<file path="src/rtl/vco_freq_ctrl.sv">
// vco_freq_ctrl
// Digital frequency-locking loop around a VCO. The controller counts rising
// edges of the divided VCO clock over a fixed window of clk_ref cycles and
// compares the count with a target count. It then steps the VCO control word
// by a scaled error and raises a lock flag after enough consecutive good windows.
module vco_freq_ctrl #(
    parameter int DIG_CTRL_V_WIDTH = 8,
    parameter int CNT_WIDTH        = 16,
    parameter int WINDOW_LEN       = 1024,
    parameter int GAIN_SHIFT       = 2,
    parameter int CTRL_INIT        = 2 ** (DIG_CTRL_V_WIDTH - 1),
    parameter int LOCK_TOL         = 1,
    parameter int LOCK_COUNT       = 4
) (
    input  logic                        clk_ref,
    input  logic                        rst_n,
    input  logic                        en,
    input  logic                        vco_div_in,
    input  logic [CNT_WIDTH-1:0]        target_cnt,
    output logic [DIG_CTRL_V_WIDTH-1:0] dig_ctrl_voltage,
    output logic [CNT_WIDTH-1:0]        meas_count,
    output logic                        update_valid,
    output logic                        locked
);

    // Signed error is one bit wider than the counts, so it covers +/-(2**CNT_WIDTH-1).
    localparam int ERR_W   = CNT_WIDTH + 1;
    // The sum is wide enough that neither the step nor the control word can overflow it before clamping.
    localparam int SUM_W   = DIG_CTRL_V_WIDTH + CNT_WIDTH + 2;
    localparam int WIN_W   = (WINDOW_LEN > 1) ? $clog2(WINDOW_LEN) : 1;
    localparam int LOCK_W  = $clog2(LOCK_COUNT + 1);

    localparam logic [WIN_W-1:0]            WIN_LAST    = WIN_W'(WINDOW_LEN - 1);
    localparam logic [LOCK_W-1:0]           LOCK_MAX    = LOCK_W'(LOCK_COUNT);
    localparam logic [ERR_W-1:0]            LOCK_TOL_W  = ERR_W'(LOCK_TOL);
    localparam logic [DIG_CTRL_V_WIDTH-1:0] CTRL_INIT_W = DIG_CTRL_V_WIDTH'(CTRL_INIT);

    typedef enum logic [1:0] {
        ST_IDLE,
        ST_MEASURE,
        ST_UPDATE
    } state_t;

    state_t                        r_state;
    logic                          r_sync_q1;
    logic                          r_sync_q2;
    logic                          r_sync_q3;
    logic [WIN_W-1:0]              r_win_cnt;
    logic [CNT_WIDTH-1:0]          r_edge_cnt;
    logic [CNT_WIDTH-1:0]          r_meas_count;
    logic [DIG_CTRL_V_WIDTH-1:0]   r_ctrl;
    logic                          r_update_valid;
    logic                          r_locked;
    logic [LOCK_W-1:0]             r_lock_cnt;

    logic                          w_edge;
    logic [CNT_WIDTH-1:0]          w_edge_cnt_inc;
    logic signed [ERR_W-1:0]       w_error;
    logic signed [ERR_W-1:0]       w_step;
    logic [ERR_W-1:0]              w_abs_err;
    logic                          w_in_tol;
    logic signed [SUM_W-1:0]       w_ctrl_ext;
    logic signed [SUM_W-1:0]       w_step_ext;
    logic signed [SUM_W-1:0]       w_sum;
    logic [DIG_CTRL_V_WIDTH-1:0]   w_ctrl_next;
    logic [LOCK_W-1:0]             w_lock_cnt_next;

    // Synchronize the asynchronous divided VCO clock and keep one extra stage for edge detection.
    always_ff @(posedge clk_ref) begin
        if (!rst_n) begin
            // NOTE: registers use non-blocking assignments so every flop samples pre-edge values.
            r_sync_q1 <= 1'b0;
            r_sync_q2 <= 1'b0;
            r_sync_q3 <= 1'b0;
        end else begin
            r_sync_q1 <= vco_div_in;
            r_sync_q2 <= r_sync_q1;
            r_sync_q3 <= r_sync_q2;
        end
    end

    assign w_edge = r_sync_q2 & ~r_sync_q3;

    // Edge-count increment, error, gain step, clamped control word and lock counter.
    always_comb begin
        // NOTE: every combinational output gets a default first so no latch is inferred.
        w_edge_cnt_inc  = r_edge_cnt;
        w_error         = '0;
        w_step          = '0;
        w_abs_err       = '0;
        w_in_tol        = 1'b0;
        w_ctrl_ext      = '0;
        w_step_ext      = '0;
        w_sum           = '0;
        w_ctrl_next     = r_ctrl;
        w_lock_cnt_next = r_lock_cnt;

        // The edge counter saturates instead of wrapping.
        if (w_edge && (r_edge_cnt != '1)) begin
            w_edge_cnt_inc = r_edge_cnt + 1'b1;
        end

        // Positive error means the VCO is too slow, so the control word goes up.
        w_error = $signed({1'b0, target_cnt}) - $signed({1'b0, r_meas_count});
        w_step  = w_error >>> GAIN_SHIFT;

        w_ctrl_ext = $signed({{(SUM_W - DIG_CTRL_V_WIDTH){1'b0}}, r_ctrl});
        w_step_ext = $signed({{(SUM_W - ERR_W){w_step[ERR_W-1]}}, w_step});
        w_sum      = w_ctrl_ext + w_step_ext;

        // Clamp to the control word range: negative sums go to 0, and oversized sums go to all ones.
        if (w_sum[SUM_W-1]) begin
            w_ctrl_next = '0;
        end else if (|w_sum[SUM_W-2:DIG_CTRL_V_WIDTH]) begin
            w_ctrl_next = '1;
        end else begin
            w_ctrl_next = w_sum[DIG_CTRL_V_WIDTH-1:0];
        end

        w_abs_err = w_error[ERR_W-1] ? ERR_W'(-w_error) : ERR_W'(w_error);
        w_in_tol  = (w_abs_err <= LOCK_TOL_W);

        if (r_lock_cnt != LOCK_MAX) begin
            w_lock_cnt_next = r_lock_cnt + 1'b1;
        end
    end

    // Measurement FSM: count edges over a window, then apply one control update per window.
    always_ff @(posedge clk_ref) begin
        if (!rst_n) begin
            r_state        <= ST_IDLE;
            r_win_cnt      <= '0;
            r_edge_cnt     <= '0;
            r_meas_count   <= '0;
            r_ctrl         <= CTRL_INIT_W;
            r_update_valid <= 1'b0;
            r_locked       <= 1'b0;
            r_lock_cnt     <= '0;
        end else begin
            r_update_valid <= 1'b0;
            case (r_state)
                ST_IDLE: begin
                    r_win_cnt  <= '0;
                    r_edge_cnt <= '0;
                    if (en) begin
                        r_state <= ST_MEASURE;
                    end
                end

                ST_MEASURE: begin
                    if (!en) begin
                        // Aborted window: the control word and the last count hold, and lock is lost.
                        r_state    <= ST_IDLE;
                        r_win_cnt  <= '0;
                        r_edge_cnt <= '0;
                        r_lock_cnt <= '0;
                        r_locked   <= 1'b0;
                    end else if (r_win_cnt == WIN_LAST) begin
                        // Include an edge that arrives in the last window cycle.
                        r_meas_count <= w_edge_cnt_inc;
                        r_state      <= ST_UPDATE;
                    end else begin
                        r_win_cnt  <= r_win_cnt + 1'b1;
                        r_edge_cnt <= w_edge_cnt_inc;
                    end
                end

                ST_UPDATE: begin
                    // Dead cycle: an edge seen here is not counted in either window.
                    r_win_cnt      <= '0;
                    r_edge_cnt     <= '0;
                    r_ctrl         <= w_ctrl_next;
                    r_update_valid <= 1'b1;
                    if (w_in_tol) begin
                        r_lock_cnt <= w_lock_cnt_next;
                        r_locked   <= (w_lock_cnt_next == LOCK_MAX);
                    end else begin
                        r_lock_cnt <= '0;
                        r_locked   <= 1'b0;
                    end
                    r_state <= en ? ST_MEASURE : ST_IDLE;
                end

                default: begin
                    r_state <= ST_IDLE;
                end
            endcase
        end
    end

    assign dig_ctrl_voltage = r_ctrl;
    assign meas_count       = r_meas_count;
    assign update_valid     = r_update_valid;
    assign locked           = r_locked;

endmodule
</file>
<file path="config.mk">
export PLATFORM = asap7
export DESIGN_NAME = vco_freq_ctrl
export DESIGN_NICKNAME = d
export VERILOG_FILES = /design/src/rtl/vco_freq_ctrl.sv
export SDC_FILE = /design/constraint.sdc
export NUM_CORES = 1
export LEC_CHECK = 0
export ABC_AREA = 1
export ABC_CLOCK_PERIOD_IN_PS = 615
export BUFFER_PORTS_ARGS = -buffer_cell BUFx2_ASAP7_75t_R
export CELL_PAD_IN_SITES_DETAIL_PLACEMENT = 0
export CELL_PAD_IN_SITES_GLOBAL_PLACEMENT = 1
export CORE_MARGIN = 3
export CORE_UTILIZATION = 30
export CORNER = TC
export CTS_BUF_LIST = BUFx16f_ASAP7_75t_R
export CTS_CLUSTER_DIAMETER = 25
export DETAILED_ROUTE_END_ITERATION = 8
export PLACE_DENSITY = 0.68
export SETUP_SLACK_MARGIN = 30.0
export SLEW_MARGIN = 5
export SYNTH_ARGS = -nofsm -noshare
export SYNTH_HDL_FRONTEND = slang
export SYNTH_SLANG_ARGS = --single-unit
export TNS_END_PERCENT = 5
</file>
<file path="constraint.sdc">
# times in ps, capacitances in fF
create_clock -name clk_ref -period 615 [get_ports clk_ref]
set_clock_uncertainty 15 [all_clocks]
set_input_delay 123 -clock clk_ref [delete_from_list [all_inputs] [get_ports clk_ref]]
set_output_delay 123 -clock clk_ref [all_outputs]
set_load 2 [all_outputs]
</file>
# [Word level (Yosys, flattened, before mapping)]
# Cells that the tools add are included.
[op_classes] n_addsub=6 magnitude_cmp=1 eq_ne=10 n_mux=23 n_bitwise=2 n_reduce_logical=10
[op_table] op="16-bit two-way mux" n=3
[op_table] op="16-bit one-hot mux with 2 select lines" n=1
[op_table] op="10-bit two-way mux" n=2
[op_table] op="10-bit one-hot mux with 2 select lines" n=1
[op_table] op="17-bit by 1-bit less-or-equal comparator with 1-bit output, second input constant" n=1
[op_table] op="17-bit two-way mux" n=1
[op_table] op="17-bit negator" n=1
[op_table] op="17-bit OR reduction" n=1
[op_table] op="16-bit by 16-bit subtractor with 17-bit output" n=1
[op_table] op="16-bit by 1-bit adder with 16-bit output, second input constant" n=1
[op_table] op="9-bit by 15-bit adder with 16-bit output" n=1
[op_table] op="8-bit two-way mux" n=2
[op_table] op="16-bit != test, second input constant" n=1
[op_table] op="10-bit by 1-bit adder with 10-bit output, second input constant" n=1
[op_table] op="10-bit == test, second input constant" n=1
[op_table] op="3-bit two-way mux" n=3
[op_table] op="3-bit != test, second input constant" n=3
[op_table] op="2-bit two-way mux" n=3
[op_table] op="2-bit one-hot mux with 3 select lines" n=1
[op_table] op="3-bit one-hot mux with 2 select lines" n=1
[op_table] op="2-bit AND reduction" n=3
[op_table] op="1-bit two-way mux" n=4
[op_table] op="2-bit != test, second input constant" n=2
[op_table] op="2-bit nonzero test" n=2
[op_table] op="other kinds (11)" n=11
[totals] reg_bits=60 input_bits=20 output_inout_bits=26

# [Logic depth before layout (Yosys ltp)]
# Gate-level depths: netlist of the first run.
[logic_depth] depth_word=7 mapped_depth=19

# [Least setup slack after synthesis of the first run]
# OpenSTA, ideal clock, no wires.
[synth_timing] path_type="input-to-reg" from="input port target_cnt[0]" to="register r_ctrl[7], in the netlist dig_ctrl_voltage[7]" setup_ps=20.2 t_arrival_ps=504.2 required_ps=579.8 slack_ps=75.7 cell_stages=18 n_path_buf=0 path_cell_list="NOR2x2 -> FAx1 -> INVx1 -> OAI21x1 -> NAND2x1 -> OAI21x1 -> XOR2x2 -> NOR2x1 -> NOR2x1 -> NAND2x1 -> NOR2x1 -> AOI21x1 -> INVx1 -> AOI21x1 -> NOR2x1 -> NAND2x2 -> OAI21x1 -> NAND2x2"
[synth_between] elab_chain_cells=5
[synth_lines] item="start: declaration" line="19" rtl="input logic [CNT_WIDTH-1:0] target_cnt,"
[synth_lines] item="16-bit by 16-bit subtractor with 17-bit output (*)" line="104" rtl="w_error = $signed({1'b0, target_cnt}) - $signed({1'b0, r_meas_count});"
[synth_lines] item="9-bit by 15-bit adder with 16-bit output (*)" line="109" rtl="w_sum = w_ctrl_ext + w_step_ext;"
[synth_lines] item="17-bit OR reduction" line="114" rtl="end else if (|w_sum[SUM_W-2:DIG_CTRL_V_WIDTH]) begin"
[synth_lines] item="8-bit two-way mux" line="114"
[synth_lines] item="8-bit two-way mux (*)" line="112" rtl="if (w_sum[SUM_W-1]) begin"
[synth_lines] item="end signal: assignment" line="172" rtl="r_ctrl <= w_ctrl_next;"
[synth_lines] item="end: declaration" line="51" rtl="logic [DIG_CTRL_V_WIDTH-1:0] r_ctrl;"
# Every way passes the cells marked *; elsewhere a longest branch is shown, timed or not.
# A chain may end at the register's enable or synchronous reset.

# [Worst setup path in the final report of the first run]
[layout_timing] from="input port target_cnt[2]" to="register r_ctrl[7], in the netlist dig_ctrl_voltage[7]"
# Same word-level chain as after synthesis.

==> impl_metrics.env, run 1 <==
export IMPL_rrSetupSlack_ps=101
export IMPL_synth_top_cell_area_share=0.227
export IMPL_r2r_cells=17
export IMPL_max_vdd_ir_drop_mv=1.94
export IMPL_grt_max_degree=40
export IMPL_synth_cell_types=35
export IMPL_grt_pass1_vias=4966
export IMPL_hp_start="r_sync_q1$_SDFF_PN0_"
export IMPL_die_area_um2=485
export IMPL_p_per_area_nw_per_um2=3990
export IMPL_vias=5205
export IMPL_synth_common_cells="100 x INVx1, 66 x NAND2x1, 60 x DFFHQNx1, 56 x NOR2x1, 51 x AOI21x1"
export IMPL_cts_root_buffer="BUFx16f"
export IMPL_cts_tree="built"
export IMPL_cts_hold_buf=0
export IMPL_grt_overflow_total=0
export IMPL_yosysWarnings=1
export IMPL_hold_depth=1
export IMPL_postLayoutCoreUtil=0.343
export IMPL_diodes=0
export IMPL_critical_path_class="in -> reg"
export IMPL_instances_no_fill=818
export IMPL_slew_headroom=0.517
export IMPL_yosysTopAreaCell="DFFHQNx1"
export IMPL_critPathCaptureType="flip-flop"
export IMPL_wire_per_inst_um=1.95
export IMPL_tightest_slew_ps=155
export IMPL_netlist_top_cells_area="DFFHQNx1 23%, XOR2x2 8.5%, AOI21x1 7.7%, NAND2x1 7.5%, OAI21x1 7.4%"
export IMPL_critPathSlowestCell="FAx1"
export IMPL_path_cells="BUFx2 > NAND2x2 > INVx1 > AOI21x1 > NAND2x1 > NAND2x1 > FAx1 > FAx1 > OAI21x1 > AOI21x1 > NOR2x1 > AOI21x1 > INVx1 > AOI21x1 > NOR2x1 > NAND2x2 > OAI21x1 > NAND2x2"
export IMPL_min_to="r_sync_q2$_SDFF_PN0_"
export IMPL_synth_fp_nets=679
export IMPL_cts_setup_buffers=0
export IMPL_dp_hpwl_um=1360
export IMPL_cap_violations=0
export IMPL_p_total_uw=342
export IMPL_power_switching_share=0.281
export IMPL_clk_path_buf_depth=2
export IMPL_worstSetupStartpointType="input port"
export IMPL_tns_ps=0
export IMPL_first_pass_iters=4
export IMPL_portBuffers=45
export IMPL_rr_startpoint="meas_count[1]$_SDFFE_PN0P_"
export IMPL_first_iter_violations=77
export IMPL_finalCriticalPeriod_ps=522
export IMPL_rsz0062_at_grt="false"
export IMPL_total_leakage_power_nw=75.4
export IMPL_core_rowCount=58
export IMPL_status="complete, no violations"
export IMPL_track_usage=0.0411
export IMPL_coreArea_um2=250
export IMPL_worstPathArrival_ps=538
export IMPL_hold_viol_final=0
export IMPL_worstSkewPairLatency_ps=48
export IMPL_ant_nets=0
export IMPL_max_freq_mhz=1920
export IMPL_clk_pin_slew_ps=10
export IMPL_synth_avg_cell_area_um2=0.118
export IMPL_numCtsBuffers=9
export IMPL_seqPwrFrac=0.347
export IMPL_worst_hold_path_type="reg -> reg"
export IMPL_dieHeight_um=22.0
export IMPL_dp_cells=804
export IMPL_ys_seq_area_frac=0.227
export IMPL_critical_path_max_stage_delay_ps=47
export IMPL_ios=46
export IMPL_netlist_instances=656
export IMPL_cts_resized_gates=0
export IMPL_clock_sinks=60
export IMPL_nets=722
export IMPL_path_max_fanout=8
export IMPL_htreeDepth=3
export IMPL_drive_gt1_frac=0.302
export IMPL_start_util=0.308
export IMPL_synthesis_area_um2=77.1
export IMPL_comb_power_share=0.200
export IMPL_clkPwrFrac=0.453
export IMPL_ys_ff_latch=60
export IMPL_slew_viol_final=0
export IMPL_r2r_end="dig_ctrl_voltage[7]$_SDFFE_PN1P_"
export IMPL_period_share=0.849
export IMPL_async_flop_share=0
export IMPL_worstPathRequired_ps=631
export IMPL_synth_most_common_cell="INVx1"
export IMPL_vias_per_cell=6.36
export IMPL_grt_pass1_wl_um=2530
export IMPL_gp_congestion=0.534
export IMPL_syn_to_final_growth_pct=11.2
export IMPL_routed_wl_um=1600
export IMPL_crit_path_frequent_cell="AOI21x1"
export IMPL_setup_violations_final=0
export IMPL_intPower_uw=246
export IMPL_synthFlopType="DFFHQNx1"
export IMPL_drc=0
export IMPL_p_switching_uw=96.1
export IMPL_die_w_um=22.0
## logic make-up (layout without fill, tap and decap cells)
logic type / count (synthesis) / in the layout / share of synthesized area
adder cells (fa/ha/maj): 5 / 5 / 0.0113
buffers and inverters: 121 / 167 / 0.0807
XOR/XNOR: 60 / 60 / 0.125
flip-flops: 60 / 60 / 0.227
AND/OR/NAND/NOR: 228 / 228 / 0.298
AO/OA/AOI/OAI: 182 / 182 / 0.258
## state kept, by name, indices dropped and copies added, names as in the netlist
register          count
dig_ctrl_voltage      8
locked                1
meas_count           16
r_edge_cnt           16
r_lock_cnt            3
r_state               2
r_sync_q1             1
r_sync_q2             1
r_sync_q3             1
r_win_cnt            10
update_valid          1
## critical path: cells and delay by family
family                   cells  cell delay (ps)
AND/OR/NAND/NOR              7              150
AO/OA/AOI/OAI                6              121
adder cells (fa/ha/maj)      2               87
buffers and inverters        3               54
## through the flow
step	cell area [um^2]	hold slack, ps	setup slack [ps]
final	85.8	34.4	93.1
after global routing	85.8	36.8	71.6
after CTS	85.8	34.7	92.9
after detailed placement	82.6	34.8	38.8
after global placement	82.6	34.1	42.5
after floorplan	77.1	33.8	75.7
## power groups by stage
stage	registers (mW)	logic, mW	clock network [mW]
CTS	0.119	0.0689	0.157
detailed placement	0.121	0.0687	0
floorplan	0.121	0.0608	0
global route	0.119	0.0721	0.162
global placement	0.121	0.0688	0
finish	0.119	0.0683	0.155
## worst max path at each step
stage | start | slack [ps] | to | depth (start not counted)
after CTS | target_cnt[1] | 93 | dig_ctrl_voltage[7]$_SDFFE_PN1P_ | 18
after detailed placement | target_cnt[1] | 39 | dig_ctrl_voltage[7]$_SDFFE_PN1P_ | 18
after floorplan | target_cnt[0] | 76 | dig_ctrl_voltage[7]$_SDFFE_PN1P_ | 18
final | target_cnt[2] | 93 | dig_ctrl_voltage[7]$_SDFFE_PN1P_ | 18
after global placement | target_cnt[1] | 43 | dig_ctrl_voltage[7]$_SDFFE_PN1P_ | 18
after global routing | target_cnt[2] | 72 | dig_ctrl_voltage[3]$_SDFFE_PN0P_ | 18
## area by class of cell
type | instances | area (um^2)
sequential | 60 | 17.5
inverter | 103 | 4.58
fill | 1271 | 165
timing repair buffer | 50 | 3.72
tap | 116 | 3.38
multi-input combinational | 475 | 53.4
clock buffer | 9 | 2.89
clock inverter | 5 | 0.292
## cell usage in the layout (no fill, tap or decap), types with 9 or more instances in the layout
master / count
INVx1: 101
NAND2x1: 66
DFFHQNx1: 60
NOR2x1: 56
AOI21x1: 51
OAI21x1: 49
BUFx2: 45
XOR2x2: 41
AO21x1: 33
OA21x2: 32
AND2x2: 28
XNOR2x2: 17
NAND3x1: 16
AND3x1: 16
NOR2x2: 11
OR3x1: 10
AO32x1: 9
BUFx16f: 9
## per-layer routing
metal	vias up	routed length [um]	track usage
M1	2200	-	-
M2	2824	611	0.0821
M3	131	800	0.0839
M4	50	79	0.0151
M5	0	107	0.0184
M6	0	0	0
M7	-	0	0
Note: power is estimated with default switching activity, not from simulation.
==> run 2: changes to the inputs <==
- ABC_AREA: 1 -> 0
- ABC_CLOCK_PERIOD_IN_PS: 615 -> 530
- clock period: 615 -> 530 ps (I/O delays scaled with it)
==> run 2 against run 1 <==
Effect of this change:
- the flow now finishes with violations (setup timing)
- first-iteration DRC count is 18% higher
- sequential cell count unchanged
- design area grew 3.9%
- highest routed layer unchanged
- sequential share of layout area fell by 0.76 points
- register-to-register slack worse by 170 ps
- synthesized cell count shrank 8.4%
- combinational power rose by 4.7%
- global-route usage grew 0.52 points
- largest cell class unchanged
- via count rose by 9.3%
- count of clock-buffer cells in the layout increased by 2
- sequential power grew 18%
- critical endpoint is now dig_ctrl_voltage[0]$_SDFFE_PN0P_
- die area is 4.1% lower
==> impl_metrics.env, run 2 <==
export IMPL_start_util=0.310
export IMPL_first_pass_iters=4
export IMPL_tightest_slew_ps=144
export IMPL_status="complete, but fails checks"
export IMPL_ys_seq_area_frac=0.240
export IMPL_layout_common_cells="71 x BUFx3, 60 x DFFHQNx1, 50 x OA21x2, 49 x INVx1, 49 x AND2x2"
export IMPL_total_leakage_power_nw=88.8
export IMPL_worst_slack_ps=-75.1
export IMPL_pre_cts_ws_ps=-141
export IMPL_drive_gt1_frac=0.506
export IMPL_critPathCaptureType="flip-flop"
export IMPL_hold_depth=1
export IMPL_period_share=1.14
export IMPL_grt_util_m2=0.0910
export IMPL_worstPathRequired_ps=547
export IMPL_grtUsagem4=0.0131
export IMPL_coreArea_um2=235
export IMPL_grt_pass1_wl_um=2780
export IMPL_first_iter_violations=91
export IMPL_clk_path_buf_depth=2
export IMPL_synth_avg_cell_area_um2=0.121
export IMPL_setup_violations_final=8
export IMPL_mostFrequentLayoutCell="BUFx3"
export IMPL_cap_violations=0
export IMPL_synth_most_common_cell="DFFHQNx1"
export IMPL_track_usage=0.0463
export IMPL_die_w_um=21.6
export IMPL_yosysWarnings=1
export IMPL_grt_busiest_layer="M3"
export IMPL_syn_to_final_growth_pct=22.3
export IMPL_die_area_um2=466
export IMPL_worstPathArrival_ps=622
export IMPL_intPower_uw=319
export IMPL_postLayoutCoreUtil=0.379
export IMPL_gp_congestion=0.552
export IMPL_dp_hpwl_um=1440
export IMPL_synth_common_cells="60 x DFFHQNx1, 51 x INVx1, 50 x OA21x2, 49 x AND2x2, 40 x AO21x1"
export IMPL_finalCriticalPeriod_ps=605
export IMPL_violations="setup timing"
export IMPL_cts_root_buffer="BUFx16f"
export IMPL_slew_viol_final=0
export IMPL_max_vdd_ir_drop_mv=2.44
export IMPL_cts_hold_buf=0
export IMPL_path_max_fanout=8
export IMPL_diodes=0
export IMPL_worstSetupStartpointType="input port"
export IMPL_synth_top_cell_area_share=0.240
export IMPL_worstSkewPairLatency_ps=49
export IMPL_nets=736
export IMPL_p_switching_uw=103
export IMPL_grt_overflow_total=0
export IMPL_drc=0
export IMPL_vias=5689
export IMPL_clkPwrFrac=0.499
export IMPL_whs_ps=34.2
export IMPL_ant_nets=0
export IMPL_worst_hold_path_type="reg -> reg"
export IMPL_synthFlopType="DFFHQNx1"
export IMPL_netlist_instances=601
export IMPL_cts_tree="built"
export IMPL_p_per_area_nw_per_um2=4740
export IMPL_critPathTopFamily="compound AO/OA/AOI/OAI gates"
export IMPL_use_m3=0.103
export IMPL_tns_ps=-572
export IMPL_core_rowCount=56
export IMPL_ios=46
export IMPL_vias_per_cell=6.86
export IMPL_netlist_top_cells_area="DFFHQNx1 24%, OA21x2 7.0%, XNOR2x2 6.2%, AND2x2 5.9%, AO21x1 4.8%"
export IMPL_grt_max_degree=33
export IMPL_comb_power_share=0.170
export IMPL_hold_viol_final=0
export IMPL_seqPwrFrac=0.332
export IMPL_portBuffers=45
export IMPL_yosysTopAreaCell="DFFHQNx1"
export IMPL_r2r_cells=17
export IMPL_path_cells="BUFx12f > NOR2x2 > FAx1 > XNOR2x2 > XNOR2x2 > NAND2x2 > FAx1 > FAx1 > BUFx3 > AND4x2 > OR4x1 > OA31x2 > OAI22x1 > OA211x2 > OA211x2 > OR3x1 > NAND2x2 > AO221x2"
export IMPL_synth_cell_types=45
export IMPL_max_freq_mhz=1650
export IMPL_wire_per_inst_um=2.13
export IMPL_rsz0062_at_grt="true"
export IMPL_async_flop_share=0
export IMPL_fillers=1113
export IMPL_clock_sinks=60
export IMPL_synth_fp_nets=624
export IMPL_critical_path_max_stage_delay_ps=45
export IMPL_htreeDepth=3
export IMPL_numCtsBuffers=9
export IMPL_clk_pin_slew_ps=10
export IMPL_dieHeight_um=21.6
export IMPL_critPathSlowestCell="OA211x2"
export IMPL_path_depth=18
export IMPL_ys_ff_latch=60
export IMPL_routed_wl_um=1760
export IMPL_slew_headroom=0.549
export IMPL_synthesis_area_um2=72.8
export IMPL_critical_path_class="in -> reg"
export IMPL_grt_pass1_vias=5472
export IMPL_crit_path_frequent_cell="FAx1"
export IMPL_cp_num_buf_inv=2
export IMPL_power_switching_share=0.243
==> run 2: layout make-up <==
class / count / area (um^2) / share of cell area
clock buffers: 11 / 3.53 / 0.0396
clock inverters: 4 / 0.248 / 0.00278
repair buffers: 121 / 10.5 / 0.117
well taps: 112 / 3.27 / 0.0367
multi-input cells: 470 / 51.8 / 0.582
inverters: 51 / 2.26 / 0.0254
flip-flops and latches: 60 / 17.5 / 0.196
==> run 2: routing by layer <==
layer,wire [um],share of wire
M7,0,0
M6,0,0
M5,78,0.044
M4,88,0.050
M3,943,0.53
M2,652,0.37
==> run 2: power by group through the flow <==
stage                     Sequential (mW)  Clock, mW  Combinational (mW)
final                               0.140      0.210              0.0715
after global routing                0.140      0.217              0.0747
after CTS                           0.140      0.212              0.0715
after detailed placement            0.143          0              0.0701
after global placement              0.143          0              0.0696
after floorplan                     0.142          0              0.0525
==> run 2: repair_timing <==
action                     4_1_cts  5_1_grt
pin swaps                       33       18
setup buffers                    3        2
setup endpoints to repair       12       12
gates resized for setup         12        2
==> run 2: final timing paths <==
path	startpoint	to	slack, ps
worst max-delay path	target_cnt[0]	dig_ctrl_voltage[0]$_SDFFE_PN0P_	-75
worst min-delay path	r_sync_q1$_SDFF_PN0_	r_sync_q2$_SDFF_PN0_	34
worst max register to register	meas_count[0]$_SDFFE_PN0P_	dig_ctrl_voltage[0]$_SDFFE_PN0P_	-70
worst min register to register	r_sync_q1$_SDFF_PN0_	r_sync_q2$_SDFF_PN0_	34
==> run 2: logic make-up after synthesis <==
kind of cell               share of synthesized area
AOI/OAI and AO/OA                              0.268
xor gates and xnor gates                       0.108
adders and majority gates                     0.0318
buffers and inverters                         0.0540
DFF                                            0.240
and+or+nand+nor                                0.298
==> run 2: through the flow <==
stage / instances / instance area (um^2) / power [mW]
CTS: 827 / 88.9 / 0.424
detailed placement: 809 / 84.1 / 0.213
global route: 829 / 89.1 / 0.432
finish: 829 / 89.1 / 0.422
floorplan: 601 / 72.8 / 0.194
global placement: 809 / 84.1 / 0.213
